<file path="src/rtl/tto_console_writer.sv">
// Teletype console writer: turns a character stream into VRAM port B cell writes,
// tracks the cursor and clears/scrolls the 80x32 colour text screen in hardware.
module tto_console_writer #(
    parameter int unsigned COLS           = 80,
    parameter int unsigned ROWS           = 30,
    parameter logic [7:0]  BLANK_COLOR    = 8'hFF,
    parameter bit          CLEAR_ON_RESET = 1'b1
) (
    input  logic        clk_pix,
    input  logic        rst_n,
    input  logic        char_valid,
    input  logic [7:0]  char_data,
    input  logic [7:0]  char_color,
    output logic        char_ready,
    output logic        vram_b_en,
    output logic        vram_b_we,
    output logic [12:0] vram_b_addr,
    output logic [15:0] vram_b_wdata,
    input  logic [15:0] vram_b_rdata,
    output logic [6:0]  cursor_x,
    output logic [4:0]  cursor_y,
    output logic        busy
);

    typedef enum logic [2:0] {
        IDLE       = 3'd0,
        WRITE      = 3'd1,
        CLEAR      = 3'd2,
        SCROLL_RD  = 3'd3,
        SCROLL_WR  = 3'd4,
        SCROLL_CLR = 3'd5
    } state_t;

    localparam logic [6:0]  LAST_X     = 7'(COLS - 1);
    localparam logic [4:0]  LAST_Y     = 5'(ROWS - 1);
    localparam logic [4:0]  LAST_DST_Y = 5'(ROWS - 2);
    localparam logic [11:0] CLR_CELLS  = 12'(32 * COLS);
    localparam logic [15:0] BLANK_CELL = {BLANK_COLOR, 8'h20};

    function automatic logic [12:0] cell_addr(input logic [6:0] x, input logic [4:0] y);
        cell_addr = {1'b0, x, y};
    endfunction

    function automatic logic is_printable(input logic [7:0] c);
        is_printable = (c >= 8'h20) && (c != 8'h7F);
    endfunction

    function automatic logic [6:0] tab_stop(input logic [6:0] x);
        logic [7:0] t;
        t = {1'b0, x | 7'd7} + 8'd1;
        if (t > {1'b0, LAST_X}) begin
            tab_stop = LAST_X;
        end else begin
            tab_stop = t[6:0];
        end
    endfunction

    state_t      state_q, state_d;
    logic [6:0]  cur_x_q, cur_x_d;
    logic [4:0]  cur_y_q, cur_y_d;
    logic [6:0]  sx_q, sx_d;
    logic [4:0]  sy_q, sy_d;
    logic [6:0]  end_x_q, end_x_d;
    logic [11:0] clr_cnt_q, clr_cnt_d;
    logic        en_q, en_d;
    logic        we_q, we_d;
    logic [12:0] addr_q, addr_d;
    logic [15:0] wdata_q, wdata_d;
    logic        ready_q;
    logic        busy_q;
    logic        accept_s;
    logic        scroll_start_s;

    assign accept_s = char_valid && ready_q;

    // Next state, cursor and next-cycle VRAM strobes.
    always_comb begin
        state_d        = state_q;
        cur_x_d        = cur_x_q;
        cur_y_d        = cur_y_q;
        sx_d           = sx_q;
        sy_d           = sy_q;
        end_x_d        = end_x_q;
        clr_cnt_d      = clr_cnt_q;
        en_d           = 1'b0;
        we_d           = 1'b0;
        addr_d         = 13'd0;
        wdata_d        = 16'h0000;
        scroll_start_s = 1'b0;

        case (state_q)
            IDLE: begin
                if (accept_s) begin
                    if (is_printable(char_data)) begin
                        state_d = WRITE;
                        en_d    = 1'b1;
                        we_d    = 1'b1;
                        addr_d  = cell_addr(cur_x_q, cur_y_q);
                        wdata_d = {char_color, char_data};
                    end else begin
                        case (char_data)
                            8'h0D: cur_x_d = 7'd0;
                            8'h0A: begin
                                if (cur_y_q < LAST_Y) begin
                                    cur_y_d = cur_y_q + 5'd1;
                                end else begin
                                    scroll_start_s = 1'b1;
                                    end_x_d        = cur_x_q;
                                end
                            end
                            8'h08: begin
                                if (cur_x_q != 7'd0) begin
                                    cur_x_d = cur_x_q - 7'd1;
                                end else begin
                                    cur_x_d = cur_x_q;
                                end
                            end
                            8'h09: cur_x_d = tab_stop(cur_x_q);
                            8'h0C: begin
                                state_d   = CLEAR;
                                en_d      = 1'b1;
                                we_d      = 1'b1;
                                addr_d    = 13'd0;
                                wdata_d   = BLANK_CELL;
                                clr_cnt_d = 12'd1;
                            end
                            default: cur_x_d = cur_x_q;
                        endcase
                    end
                end else begin
                    state_d = IDLE;
                end
            end

            WRITE: begin
                if (cur_x_q < LAST_X) begin
                    cur_x_d = cur_x_q + 7'd1;
                    state_d = IDLE;
                end else if (cur_y_q < LAST_Y) begin
                    cur_x_d = 7'd0;
                    cur_y_d = cur_y_q + 5'd1;
                    state_d = IDLE;
                end else begin
                    // Auto-wrap on the last row: x lands on 0 once the scroll finishes.
                    scroll_start_s = 1'b1;
                    end_x_d        = 7'd0;
                end
            end

            CLEAR: begin
                if (clr_cnt_q < CLR_CELLS) begin
                    en_d      = 1'b1;
                    we_d      = 1'b1;
                    addr_d    = {1'b0, clr_cnt_q};
                    wdata_d   = BLANK_CELL;
                    clr_cnt_d = clr_cnt_q + 12'd1;
                end else begin
                    state_d   = IDLE;
                    clr_cnt_d = 12'd0;
                    cur_x_d   = 7'd0;
                    cur_y_d   = 5'd0;
                end
            end

            SCROLL_RD: begin
                state_d = SCROLL_WR;
                en_d    = 1'b1;
                we_d    = 1'b1;
                addr_d  = cell_addr(sx_q, sy_q);
            end

            SCROLL_WR: begin
                if (sx_q < LAST_X) begin
                    state_d = SCROLL_RD;
                    sx_d    = sx_q + 7'd1;
                    en_d    = 1'b1;
                    addr_d  = cell_addr(sx_q + 7'd1, sy_q + 5'd1);
                end else if (sy_q < LAST_DST_Y) begin
                    state_d = SCROLL_RD;
                    sx_d    = 7'd0;
                    sy_d    = sy_q + 5'd1;
                    en_d    = 1'b1;
                    addr_d  = cell_addr(7'd0, sy_q + 5'd2);
                end else begin
                    state_d = SCROLL_CLR;
                    sx_d    = 7'd0;
                    en_d    = 1'b1;
                    we_d    = 1'b1;
                    addr_d  = cell_addr(7'd0, LAST_Y);
                    wdata_d = BLANK_CELL;
                end
            end

            SCROLL_CLR: begin
                if (sx_q < LAST_X) begin
                    sx_d    = sx_q + 7'd1;
                    en_d    = 1'b1;
                    we_d    = 1'b1;
                    addr_d  = cell_addr(sx_q + 7'd1, LAST_Y);
                    wdata_d = BLANK_CELL;
                end else begin
                    state_d = IDLE;
                    cur_x_d = end_x_q;
                    cur_y_d = LAST_Y;
                end
            end

            default: state_d = IDLE;
        endcase

        // First read of a scroll: source row 1 feeds destination row 0.
        if (scroll_start_s) begin
            state_d = SCROLL_RD;
            sx_d    = 7'd0;
            sy_d    = 5'd0;
            en_d    = 1'b1;
            we_d    = 1'b0;
            addr_d  = cell_addr(7'd0, 5'd1);
            wdata_d = 16'h0000;
        end else begin
            sy_d = sy_d;
        end
    end

    // State, cursor and registered VRAM/handshake outputs.
    always_ff @(posedge clk_pix or negedge rst_n) begin
        if (!rst_n) begin
            state_q   <= CLEAR_ON_RESET ? CLEAR : IDLE;
            cur_x_q   <= 7'd0;
            cur_y_q   <= 5'd0;
            sx_q      <= 7'd0;
            sy_q      <= 5'd0;
            end_x_q   <= 7'd0;
            clr_cnt_q <= 12'd0;
            en_q      <= 1'b0;
            we_q      <= 1'b0;
            addr_q    <= 13'd0;
            wdata_q   <= 16'h0000;
            ready_q   <= 1'b0;
            busy_q    <= 1'b0;
        end else begin
            state_q   <= state_d;
            cur_x_q   <= cur_x_d;
            cur_y_q   <= cur_y_d;
            sx_q      <= sx_d;
            sy_q      <= sy_d;
            end_x_q   <= end_x_d;
            clr_cnt_q <= clr_cnt_d;
            en_q      <= en_d;
            we_q      <= we_d;
            addr_q    <= addr_d;
            wdata_q   <= wdata_d;
            ready_q   <= (state_d == IDLE);
            busy_q    <= (state_d != IDLE);
        end
    end

    assign char_ready   = ready_q;
    assign busy         = busy_q;
    assign vram_b_en    = en_q;
    assign vram_b_we    = we_q;
    assign vram_b_addr  = addr_q;
    // Scroll copy forwards the read data straight through so colour is preserved.
    assign vram_b_wdata = (state_q == SCROLL_WR) ? vram_b_rdata : wdata_q;
    assign cursor_x     = cur_x_q;
    assign cursor_y     = cur_y_q;

endmodule

</file>
<file path="config.mk">
export PLATFORM = asap7
export DESIGN_NAME = tto_console_writer
export DESIGN_NICKNAME = d
export VERILOG_FILES = /design/src/rtl/tto_console_writer.sv
export SDC_FILE = /design/constraint.sdc
export NUM_CORES = 1
export LEC_CHECK = 0
export BUFFER_PORTS_ARGS = -buffer_cell BUFx3_ASAP7_75t_R
export CAP_MARGIN = 20
export CELL_PAD_IN_SITES_DETAIL_PLACEMENT = 1
export CELL_PAD_IN_SITES_GLOBAL_PLACEMENT = 1
export CORE_MARGIN = 1
export CORE_UTILIZATION = 48
export CORNER = BC
export DETAILED_ROUTE_END_ITERATION = 10
export HOLD_SLACK_MARGIN = 12.0
export PLACE_DENSITY_LB_ADDON = 0.1
export SYNTH_ARGS = -nofsm -noshare
export SYNTH_HDL_FRONTEND = slang
export SYNTH_SLANG_ARGS = --single-unit
</file>
<file path="constraint.sdc">
# times in ps, capacitances in fF
create_clock -name clk_pix -period 340 [get_ports clk_pix]
set_input_delay 17 -clock clk_pix [delete_from_list [all_inputs] [get_ports clk_pix]]
set_output_delay 17 -clock clk_pix [all_outputs]
set_load 1 [all_outputs]
</file>
Word-level counts from Yosys, hierarchy flattened --
Cells that the tools add are included.
Word-level totals: RAM bits 0, latch bits 0, output and inout bits 45, logic and storage cells 156, memories 0, input bits 35, bits in read-only memories 0, register bits 79
Cells by class: bitwise operators 0, reductions and logical operators 19, equal/unequal tests 25, $mul 0, div/mod/pow operators 0, multiplexer cells 84, add/sub/neg operators 8, shift operators 0, order comparisons 7
Operators by type and width (count):
- 2-to-1 mux 16 bit | 9
- 2-to-1 mux 7 bit | 17
- 2-to-1 mux 12 bit | 9
- one-hot mux 16 bit (4 select lines) | 1
- 2-to-1 mux 5 bit | 12
- one-hot mux 12 bit (5 select lines) | 1
- equality test 8 x 4 -> 1 bit (second input constant) | 5
- 2-to-1 mux 3 bit | 10
- one-hot mux 7 bit (2 select lines) | 2
- one-hot mux 7 bit (4 select lines) | 1
- one-hot mux 12 bit (2 select lines) | 1
- one-hot mux 7 bit (3 select lines) | 1
- one-hot mux 5 bit (4 select lines) | 1
- one-hot mux 3 bit (6 select lines) | 1
- != test 2 bit (second input constant) | 8
- adder 7 x 1 -> 7 bit (second input constant) | 2
- < comparator 7 bit (second input constant) | 2
- 2-to-1 mux 1 bit | 14
- AND reduction 7 bit | 2
- 2-to-1 mux 13 bit | 1
- adder 12 x 1 -> 12 bit (second input constant) | 1
- < comparator 12 bit (second input constant) | 1
- adder 5 x 1 -> 5 bit (second input constant) | 2
- < comparator 5 bit (second input constant) | 2
- 26 further kinds | 37

Depth between registers and ports, before layout --
Gate-level depths: netlist of the first run.
depth after elaboration 8, mapped depth 9, depth with buffers taken out 6

Least setup slack after synthesis of the first run --
Ideal clock, no wire load.
path type register to register, start point register state_q[0], end point register cur_x_q[5], in the netlist cursor_x[5], data arrival time 219.4 ps, cell stages (with the launch flop) 8, path buffers 1, library setup time 14.7 ps, slack 105.9 ps, path through DFFASRHQNx1 -> BUFx2 -> AND2x2 -> AND2x2 -> OR4x1 -> OA33x2 -> NAND2x1 -> OA31x2
Between the ends: longest elaborated chain between the ends 3
Ends and longest elaborated chain:
- start, declared | RTL line 58 | state_t state_q, state_d;
- start signal, assigned | RTL line 228 | state_q <= CLEAR_ON_RESET ? CLEAR : IDLE;
- start signal, assigned | RTL line 242 | state_q <= state_d;
- equality test 3 x 1 -> 1 bit, or another cell as far along | RTL line 91 | case (state_q)
- != test 3 bit (no line), or another cell as far along
- AND reduction 8 bit (no line)
- end signal, assigned | RTL line 243 | cur_x_q <= cur_x_d;
- end, declared | RTL line 59 | logic [6:0] cur_x_q, cur_x_d;
Several ways; a longest one is shown, not always the timed one. A chain may end at the register's enable or synchronous reset.

Worst setup path after layout of the first run --
start point register state_q[0], end point output vram_b_wdata[12]
Between the ends: longest elaborated chain between the ends 2
Ends and longest elaborated chain:
- equality test 3 bit | RTL line 264 | assign vram_b_wdata = (state_q == SCROLL_WR) ? vram_b_rdata : wdata_q;
- 2-to-1 mux 16 bit | RTL line 264
- end, declared | RTL line 18 | output logic [15:0] vram_b_wdata,
Every way passes these cells.

==> summary.md, run 1 <==
| Metric | Value |
|---|---|
| Post-CTS sizing | `0` |
| Least-Margin Pin Slew | `160 ps` |
| Placed Cells | `774` |
| Post-synthesis compound-gate area fraction | `0.255` |
| Run status | `finished clean` |
| GRT Residual Overflow | `0` |
| Fin. max-slew vios | `0` |
| DRC | `0` |
| Internal power | `380 uW` |
| N_diodes | `0` |
| Post-route insts no fill | `832` |
| Slew HR | `0.499` |
| Ys async rst share | `1.00` |
| Number of synthesis warnings | `1` |
| Startpoint Class | `register` |
| RSZ-0062 raised after global routing | `no` |
| Die extent in x | `14.5 um` |
| RD Place Congestion | `roughly 0.57` |
| Worst path required time | `323 ps` |
| Combinational Power Share | `0.107` |
| Share of cells above drive strength 1 | `0.347` |
| # setup viols final | `0` |
| Worst-path clk slew | `19 ps` |
| First-pass GRT wire length | `3.10 mm` |
| DR vias | `between 6000 and 7000` |
| Largest net degree at the start of global routing | `between 40 and 50` |
| Post-synth cell types | `40` |
| Max-cap violations | `0` |
| CP Class | `reg -> out` |
| Most used flip-flop cell after synthesis | `DFFASRHQNx1` |
| First-pass DRT Iterations | `4` |
| Total Neg Setup Slack | `0 ps` |
| Yosys reg bits | `77` |
| H-tree depth | `3` |
| Routed wire length | `2.01 mm` |
| Max VDD drop | `about 2.5 mV` |
| CTS Buf Count | `9` |
| CTS max path bufs | `2` |
| P&R area growth vs syn | `21.0%` |
| Global Route Usage Sum | `0.116` |
| Synthesized instance count | `555` |
| Post-DRT Antenna Nets | `0` |
| Cell area after synthesis | `75.1 um2` |
| Data arrival, critical path | `approximately 300 ps` |
| HP Class | `in -> reg` |
| PwrDens | `a little under 6000 nW/um2` |
| Sw Share | `0.296` |
| Filler instances | `1174` |
| Syn Area/Cell | `0.135 um2` |
| Pleak | `56.3 nW` |
| CP Max Fanout | `28` |
| Die Area | `211 um2` |
| Clock Skew | `4.04 ps` |
| Hold_ws | `around 14 ps` |
| Area leader, netlist | `DFFASRHQNx1` |
| Post-synthesis sequential area ratio | `0.389` |
| Post-detail-place hpwl | `1.45 mm` |
| Worst Setup End Kind | `primary output` |
| Clock Tree Root | `BUFx4` |
| Final number of hold-violating endpoints | `0` |
| Adder-cell share of the synthesized area | `0` |
| Seq pwr share | `0.402` |
| Main combinational cell family by area after synthesis | `simple AND/OR/NAND/NOR gates` |
| Row count | `46` |
| Switching power total | `160 uW` |
| DIE HEIGHT | `14.5 um` |
| Ports | `80` |
| Vias/cell | `between 7 and 8` |
| Initial core utilization | `0.485` |
| Fin crit share | `0.921` |
| WL/cell | `2.41 um` |
| PortBufs | `78` |
| CTS Sinks | `77` |
| Max Freq | `~3200 MHz` |
| CTS tree | `built` |
| Top cells by area, synth | `DFFASRHQNx1, AO21x1, OAI21x1` |
| Xor/xnor share of the synthesized area | `0.0214` |
| Initial DRC Count | `146` |
| Fin nets | `770` |
| Final min period | `313 ps` |
| Number of global-route vias before repair | `5858` |
| Simple-gate share of the synthesized area | `0.265` |
| Clk pwr share | `0.491` |
| Synth top area share | `0.389` |
| Finished Core Util | `0.587` |
| Worst skew pair latency | `50 ps` |
| Core ar. | `about 150 um2` |
## state kept, by name (all words and copies together), names as in the netlist
name and cells:
busy 1, char_ready 1, clr_cnt_q 12, cursor_x 7, cursor_y 5, end_x_q 7, state_q 3, sx_q 7
sy_q 5, vram_b_addr 12, vram_b_we 1, wdata_q 16
## final timing paths
kind | startpoint | to | slack [ps] | cells past startpoint
worst max register to register | state_q[0] | cursor_y[4] | 52 | 6
worst min register to register | end_x_q[0] | end_x_q[0] | 38 | 1
min in group asynchronous | rst_n | end_x_q[4] | 16 | 5
max in group asynchronous | rst_n | vram_b_addr[6] | 258 | 5
worst max-delay path | state_q[0] | vram_b_wdata[12] | 27 | 6
worst min-delay path | char_data[5] | wdata_q[5] | 14 | 4
## cells in the final DEF (no fill, tap or decap), types with 3 or more instances in the layout
| cell | instances |
|---|---|
| AND2x2 | 22 |
| AND3x1 | 20 |
| AND4x1 | 11 |
| AND5x1 | 4 |
| AO21x1 | 47 |
| AO32x1 | 5 |
| AOI21x1 | 6 |
| BUFx2 | 42 |
| BUFx3 | 84 |
| BUFx4 | 9 |
| DFFASRHQNx1 | 77 |
| INVx1 | 55 |
| NAND2x1 | 35 |
| NAND2x2 | 3 |
| NAND3x1 | 3 |
| NOR2x1 | 19 |
| NOR3x1 | 4 |
| OA211x2 | 11 |
| OA21x2 | 34 |
| OA222x2 | 11 |
| OA33x2 | 3 |
| OAI21x1 | 34 |
| OAI22x1 | 8 |
| OR2x2 | 14 |
| OR3x1 | 43 |
| OR4x1 | 23 |
| OR5x1 | 6 |
| TIEHIx1 | 77 |
| XNOR2x2 | 9 |
## final cells by class
| class | count | area (um2) | area share |
|---|---|---|---|
| clock inverters | 3 | 0.292 | 0.00321 |
| well taps | 92 | 2.68 | 0.0295 |
| repair buffers | 126 | 10.4 | 0.115 |
| multi-input cells | 386 | 40.6 | 0.447 |
| flip-flops and latches | 77 | 29.2 | 0.321 |
| tie cells | 78 | 3.41 | 0.0375 |
| clock buffers | 13 | 1.74 | 0.0191 |
| inverters | 57 | 2.55 | 0.0281 |
## layer usage
layer	track usage	routed length, um	part of all wire	vias up
M7	0	0	0	-
M5	0.0208	41	0.020	0
M6	0	0	0	0
M1	-	-	-	2278
M3	0.243	1030	0.51	388
M2	0.274	768	0.38	3573
M4	0.0255	167	0.083	53
## per-stage QoR
step	worst slack (ps)	power (mW)	instance area, um2
after floorplan	106	0.243	78.4
after global placement	65.2	0.271	85.8
after detailed placement	62.0	0.271	85.8
after CTS	33.9	0.541	90.9
after global routing	22.5	0.555	90.9
final	26.8	0.540	90.9
## synth_stat cells (2+ instances only)
cell type and count:
AO21x1 47, OR4x1 23, NOR2x1 19, NAND2x2 3, AND2x2 22, XNOR2x2 9
DFFASRHQNx1 77, BUFx6f 3, OA31x2 2, OAI21x1 34, OA211x2 11, NOR3x1 4
NAND3x1 3, AND5x1 4, OR3x1 43, AO221x1 2, INVx3 2, OAI22x1 8
OA21x2 34, BUFx2 28, OR2x2 14, AOI21x1 6, OA33x2 3, OR5x1 6
NAND2x1 35, OA222x2 11, AND4x1 11, BUFx3 2, INVx1 55, AND3x1 20
AO32x1 5
## kinds of logic (layout without fill, tap and decap cells)
logic type                after synthesis  in the layout
AOI/OAI and AO/OA                     168            168
xor gates and xnor gates               10             10
buffers and inverters                  90            199
and+or+nand+nor                       208            208
DFF                                    77             77
other                                   2             78
## worst max-delay path, stage by stage (launching register included)
cell	delay, ps
DFFASRHQNx1	77
INVx1	41
OR3x1	36
BUFx3	34
NAND2x1	17
OA21x2	18
BUFx3	12
## what timing repair did
item | CTS | global route
setup buffers | 0 | 0
endpoints found under the hold margin | 75 | 0
hold buffers | 42 | 0
## power by group through the flow
stage                     registers [mW]  logic, mW  clock network (mW)
after floorplan                    0.224     0.0196                   0
after global placement             0.224     0.0469                   0
after detailed placement           0.224     0.0475                   0
after CTS                          0.217     0.0572               0.267
after global routing               0.217     0.0610               0.278
final                              0.217     0.0579               0.265
Note: power is estimated with default switching activity, not from simulation.
==> run 2, diff against run 1 <==
- REMOVE_ABC_BUFFERS: default -> 1
==> run 2 against run 1 <==
Net effect: register-to-register slack better by 2 ps; total power shrank 2.2%; non-clock buffer count grew 2; clock power fell by 5%; via count increased by 0.52%; hold slack gained 3.7 ps; critical path type unchanged; wire length fell by 2.0%; design area hardly changed.
==> summary.md, run 2 (same netlist as run 1, synthesis figures left out) <==
| Metric | Value |
|---|---|
| Run status | `finished clean` |
| H-tree depth | `3 (unchanged)` |
| Post-CTS sizing | `0 (unchanged)` |
| CP Max Fanout | `23 (-18%)` |
| M4 WL | `190 um (+14%)` |
| Ports | `80 (unchanged)` |
| Slew HR | `0.546 (+0.0467)` |
| Total Neg Setup Slack | `0 ps (unchanged)` |
| CP Class | `reg -> out` |
| Combinational Power Share | `0.110 (+0.003)` |
| Clock Skew | `3.93 ps (-0.105 ps)` |
| Final min period | `326 ps (+12.9 ps)` |
| Global Route Usage Sum | `0.115 (-0.00135)` |
| GRT Residual Overflow | `0 (unchanged)` |
| Worst skew pair latency | `50 ps (about the same)` |
| Fin. max-slew vios | `0 (unchanged)` |
| Worst Setup End Kind | `primary output` |
| Least-Margin Pin Slew | `145 ps (-14.9 ps)` |
| Vias/cell | `7.58 (+0.28%)` |
| PortBufs | `78 (unchanged)` |
| Largest net degree at the start of global routing | `46 (-2.1%)` |
| CTS Buf Count | `9 (unchanged)` |
| Number of global-route vias before repair | `5976 (+2.0%)` |
| CTS max path bufs | `2 (unchanged)` |
| Worst-path clk slew | `19 ps (about the same)` |
| WL/cell | `2.36 um (-2.2%)` |
| Initial DRC Count | `148 (+1.4%)` |
| Switching power total | `161 uW (+0.45%)` |
| Max-cap violations | `0 (unchanged)` |
| Pleak | `56.2 nW (-0.18%)` |
| WL M3 | `1.02 mm (-1.3%)` |
| Post-DRT Antenna Nets | `0 (unchanged)` |
| Max Freq | `3070 MHz (-4.0%)` |
| Wl on M2 | `712 um (-7.3%)` |
| Worst path required time | `323 ps (about the same)` |
| N_diodes | `0 (unchanged)` |
| # setup viols final | `0 (unchanged)` |
| Clk pwr share | `0.479 (-0.012)` |
| Fin crit share | `0.959 (+0.0380)` |
| PwrDens | `5820 nW/um2 (-2.2%)` |
| Most common cell after layout, fill and taps aside | `BUFx3` |
| Hold-fix buffers, CTS | `44 (+4.8%)` |
| First-pass DRT Iterations | `4 (unchanged)` |
| Share of cells above drive strength 1 | `0.349 (+0.00176)` |
| CTS Sinks | `77 (unchanged)` |
| Clock Tree Root | `BUFx4` |
| Fin nets | `772 (+0.26%)` |
| Final number of hold-violating endpoints | `0 (unchanged)` |
| Max VDD drop | `1.86 mV (-25%)` |
| RSZ-0062 raised after global routing | `no` |
| Placed cell area | `85.8 um2 (unchanged)` |
| Routed wire length | `1.97 mm (-2.0%)` |
| Startpoint Class | `register` |
| DIE HEIGHT | `14.5 um (unchanged)` |
| Max reg flops | `16 (unchanged)` |
| CTS tree | `built` |
| Core ar. | `155 um2 (unchanged)` |
| Internal power | `368 uW (-3.3%)` |
| Most flop-heavy register | `wdata_q` |
| Data arrival, critical path | `309 ps (+13 ps)` |
| Seq pwr share | `0.410 (+0.008)` |
| Uppermost routed layer | `M5` |
| Die extent in x | `14.5 um (unchanged)` |
| First-pass GRT wire length | `3.06 mm (-1.1%)` |
| Final non-filler cell area | `90.9 um2 (about the same)` |
| DR vias | `6325 (+0.52%)` |
| Commonest non-fill, non-tap cells in the layout | `BUFx3, DFFASRHQNx1, TIEHIx1, INVx1, AO21x1` |
| Post-CTS Setup Inserts | `0 (unchanged)` |
| Initial core utilization | `0.485 (unchanged)` |
| P&R area growth vs syn | `21.0% (about the same)` |
| Row count | `46 (unchanged)` |
| Post-detail-place hpwl | `1.39 mm (-3.5%)` |
| Die Area | `211 um2 (unchanged)` |
| DRC | `0 (unchanged)` |
| RD Place Congestion | `0.560 (-1.1%)` |
| HP Class | `in -> reg` |
| Sw Share | `0.304 (+0.00789)` |
-- run 2: cell types whose count changed in the layout (fill, tap and decap cells not counted) --
| cell | change |
|---|---|
| BUFx8 | -1 |
| INVx4 | +2 |
| INVx3 | +1 |
| INVx5 | -2 |
| BUFx2 | +2 |
-- run 2: layout make-up --
type	instances	area, um2
inverters	57	2.55
repair buffers	128	10.6
tie cells	78	3.41
well taps	92	2.68
fillers	1172	64.0
flip-flops and latches	77	29.2
multi-input cells	386	40.6
clock buffers	12	1.56
clock inverters	4	0.335
-- run 2: metal layers --
layer,GRT usage,vias up
M3,0.247,373
M2,0.252,3614
M1,-,2282
M4,0.0291,56
M7,0,-
M6,0,0
M5,0.0281,0
-- run 2: worst paths after layout --
kind	startpoint	end	slack, ps	depth (start not counted)
max	state_q[0]	vram_b_wdata[0]	14	6
min	char_data[3]	wdata_q[3]	18	5
max reg2reg	state_q[0]	cursor_y[2]	54	6
min reg2reg	end_x_q[1]	end_x_q[1]	38	1
max in group asynchronous	rst_n	sy_q[4]	253	6
min in group asynchronous	rst_n	state_q[1]	22	6
-- run 2: power by group through the flow --
stage	registers (mW)	logic, mW	clock network [mW]
3_5_place_dp	0.224	0.0474	0
3_3_place_gp	0.224	0.0469	0
2_1_floorplan	0.224	0.0191	0
6_report	0.217	0.0583	0.253
4_1_cts	0.217	0.0575	0.257
5_1_grt	0.217	0.0614	0.266
-- run 2: worst max-delay path, cell delays in order, from the launching register on --
cell and delay, ps:
DFFASRHQNx1 77, INVx1 40, OR3x1 50, BUFx3 38, NAND2x1 15, OA21x2 17, BUFx3 12
-- run 2: stage by stage --
step                setup slack [ps]  hold WS, ps  utilization  cells  power, mW
global placement                66.6         33.3        0.554    774      0.271
detailed placement              63.5         33.0        0.554    774      0.271
global route                    6.24         15.4        0.587    834      0.544
floorplan                       31.3        -8.79            -    598      0.243
finish                          13.9         17.7        0.587    834      0.529
CTS                             19.4         15.1        0.587    834      0.532
==> run 3, diff against run 2 <==
- CELL_PAD_IN_SITES_DETAIL_PLACEMENT: 1 -> default
- CELL_PAD_IN_SITES_GLOBAL_PLACEMENT: 1 -> default
- PLACE_DENSITY: default -> 0.7
- PLACE_DENSITY_LB_ADDON: 0.1 -> default
==> run 3 against run 2 <==
Net effect: via count decreased by 2.1%; fmax increased by 1.4%; sequential share of layout area increased by 0.28 points; sequential cell count unchanged; non-clock buffer count decreased by 3; worst setup slack improved by 4.4 ps; utilization decreased by 0.50 points; total power decreased by 14%; critical path type unchanged.
==> summary.md, run 3 (same netlist as run 1, synthesis figures left out) <==
| Metric | Value |
|---|---|
| H-tree depth | `3 (unchanged)` |
| Initial DRC Count | `184 (+24%)` |
| Global Route Usage Sum | `0.105 (-0.00985)` |
| Ports | `80 (unchanged)` |
| First-pass DRT Iterations | `4 (unchanged)` |
| N_diodes | `0 (unchanged)` |
| Routed wire length | `1.79 mm (-9.0%)` |
| Initial core utilization | `0.485 (unchanged)` |
| P&R area growth vs syn | `20.0%` |
| Clock Tree Root | `BUFx4` |
| Share of cells above drive strength 1 | `0.343 (-0.00620)` |
| # setup viols final | `0 (unchanged)` |
| Die Area | `211 um2 (unchanged)` |
| CP Class | `reg -> out` |
| Finished Core Util | `0.582 (-0.00499)` |
| Hold Crit Start | `char_data[3]` |
| HP Class | `in -> reg` |
| Pleak | `55.4 nW (-1.4%)` |
| Post-detail-place hpwl | `1.31 mm (-6.1%)` |
| Filler instances | `850 (-27%)` |
| Most common cell after layout, fill and taps aside | `BUFx3` |
| Reg-to-Reg Start | `sx_q[0]` |
| CTS Sinks | `77 (unchanged)` |
| Largest net degree at the start of global routing | `52 (+13%)` |
| RSZ-0062 raised after global routing | `no` |
| DR vias | `6190 (-2.1%)` |
| Max reg flops | `16 (unchanged)` |
| Post-DRT Antenna Nets | `0 (unchanged)` |
| Die extent in x | `14.5 um (unchanged)` |
| Fin. max-slew vios | `0 (unchanged)` |
| PwrDens | `5060 nW/um2 (-13%)` |
| CTS tree | `built` |
| GR Util M3 | `0.218 (-0.0288)` |
| Clock Skew | `3.05 ps (-0.885 ps)` |
| Beginning of the critical path | `state_q[0]` |
| First-pass GRT wire length | `2.83 mm (-7.7%)` |
| Max VDD drop | `1.65 mV (-11%)` |
| Vias/cell | `7.48 (-1.3%)` |
| CP Max Fanout | `23 (unchanged)` |
| Core ar. | `155 um2 (unchanged)` |
| Slew HR | `0.707 (+0.161)` |
| WL/cell | `2.16 um (-8.2%)` |
| Worst skew pair latency | `48 ps (-2 ps)` |
| M2 Use GR | `0.236 (-0.0158)` |
| Max-cap violations | `0 (unchanged)` |
| Worst path required time | `323 ps (about the same)` |
| Post-CTS sizing | `0 (unchanged)` |
| CTS Buf Count | `9 (unchanged)` |
| Final number of hold-violating endpoints | `0 (unchanged)` |
| Startpoint Class | `register` |
| Max Freq | `3110 MHz (+1.4%)` |
| Hold_ws | `18.6 ps (+0.884 ps)` |
| Fin nets | `769 (-0.39%)` |
| GR Util M4 | `0.0317 (+0.00264)` |
| Fin crit share | `0.946 (-0.0129)` |
| PortBufs | `78 (unchanged)` |
| Total Neg Setup Slack | `0 ps (unchanged)` |
| DIE HEIGHT | `14.5 um (unchanged)` |
| Final min period | `322 ps (-4.38 ps)` |
| Least-Margin Pin Slew | `93.8 ps (-51.5 ps)` |
| Most flop-heavy register | `wdata_q` |
| Hold-fix buffers, CTS | `42 (-4.5%)` |
| Worst-path clk slew | `17 ps (-3 ps)` |
| Worst Setup End Kind | `primary output` |
| Data arrival, critical path | `305 ps (-4 ps)` |
| CTS max path bufs | `2 (unchanged)` |
| Run status | `finished clean` |
| Row count | `46 (unchanged)` |
| GR peak layer | `M2` |
| DRC | `0 (unchanged)` |
| Post-CTS Setup Inserts | `0 (unchanged)` |
| RD Place Congestion | `0.552 (-1.4%)` |
| Placed Cells | `772 (-0.26%)` |
| Commonest non-fill, non-tap cells in the layout | `BUFx3, DFFASRHQNx1, TIEHIx1, INVx1, AO21x1` |
| Post-route insts no fill | `827 (-0.84%)` |
| GRT Residual Overflow | `0 (unchanged)` |
| Number of global-route vias before repair | `5633 (-5.7%)` |
## run 3: cell types whose count changed in the layout (fill, tap and decap cells not counted), sizes merged
cell	change
BUF	-3
INV	-4
## run 3: worst paths after layout
path	to	slack, ps	cells after the start
max	vram_b_wdata[6]	18	6
min	wdata_q[3]	19	5
max reg2reg	char_ready	53	5
min reg2reg	end_x_q[0]	38	1
max in group asynchronous	cursor_x[2]	279	6
min in group asynchronous	wdata_q[10]	22	5
## run 3: routing by layer
layer,up-vias,wire [um]
M1,2272,-
M2,3367,620
M3,490,912
M4,61,208
M5,0,48
M6,0,0
M7,-,0
## run 3: area by class of cell
class	instances	area, um2	area share
repair buffers	125	10.5	0.117
clock buffers	12	1.14	0.0126
multi-input cells	386	40.6	0.451
well taps	92	2.68	0.0298
tie cells	78	3.41	0.0378
flip-flops and latches	77	29.2	0.324
inverters	57	2.55	0.0283
## run 3: worst max-delay path, stage by stage, from the launching register on
cell and delay [ps]:
DFFASRHQNx1 75, INVx1 40, OR3x1 49, BUFx3 39
NAND2x1 15, OA21x2 17, BUFx3 13
## run 3: where the power goes
part	total, mW	switching, mW	internal, mW
Clock	0.179	0.105	0.0744
Sequential	0.218	0	0.218
Combinational	0.0586	0.0294	0.0292
## run 3: through the flow
stage	area [um2]	worst slack [ps]	total power [mW]
after floorplan	75.8	31.3	0.243
after global placement	85.6	66.3	0.271
after detailed placement	85.9	59.9	0.272
after CTS	90.1	24.1	0.459
after global routing	90.1	9.82	0.473
final	90.1	18.2	0.456
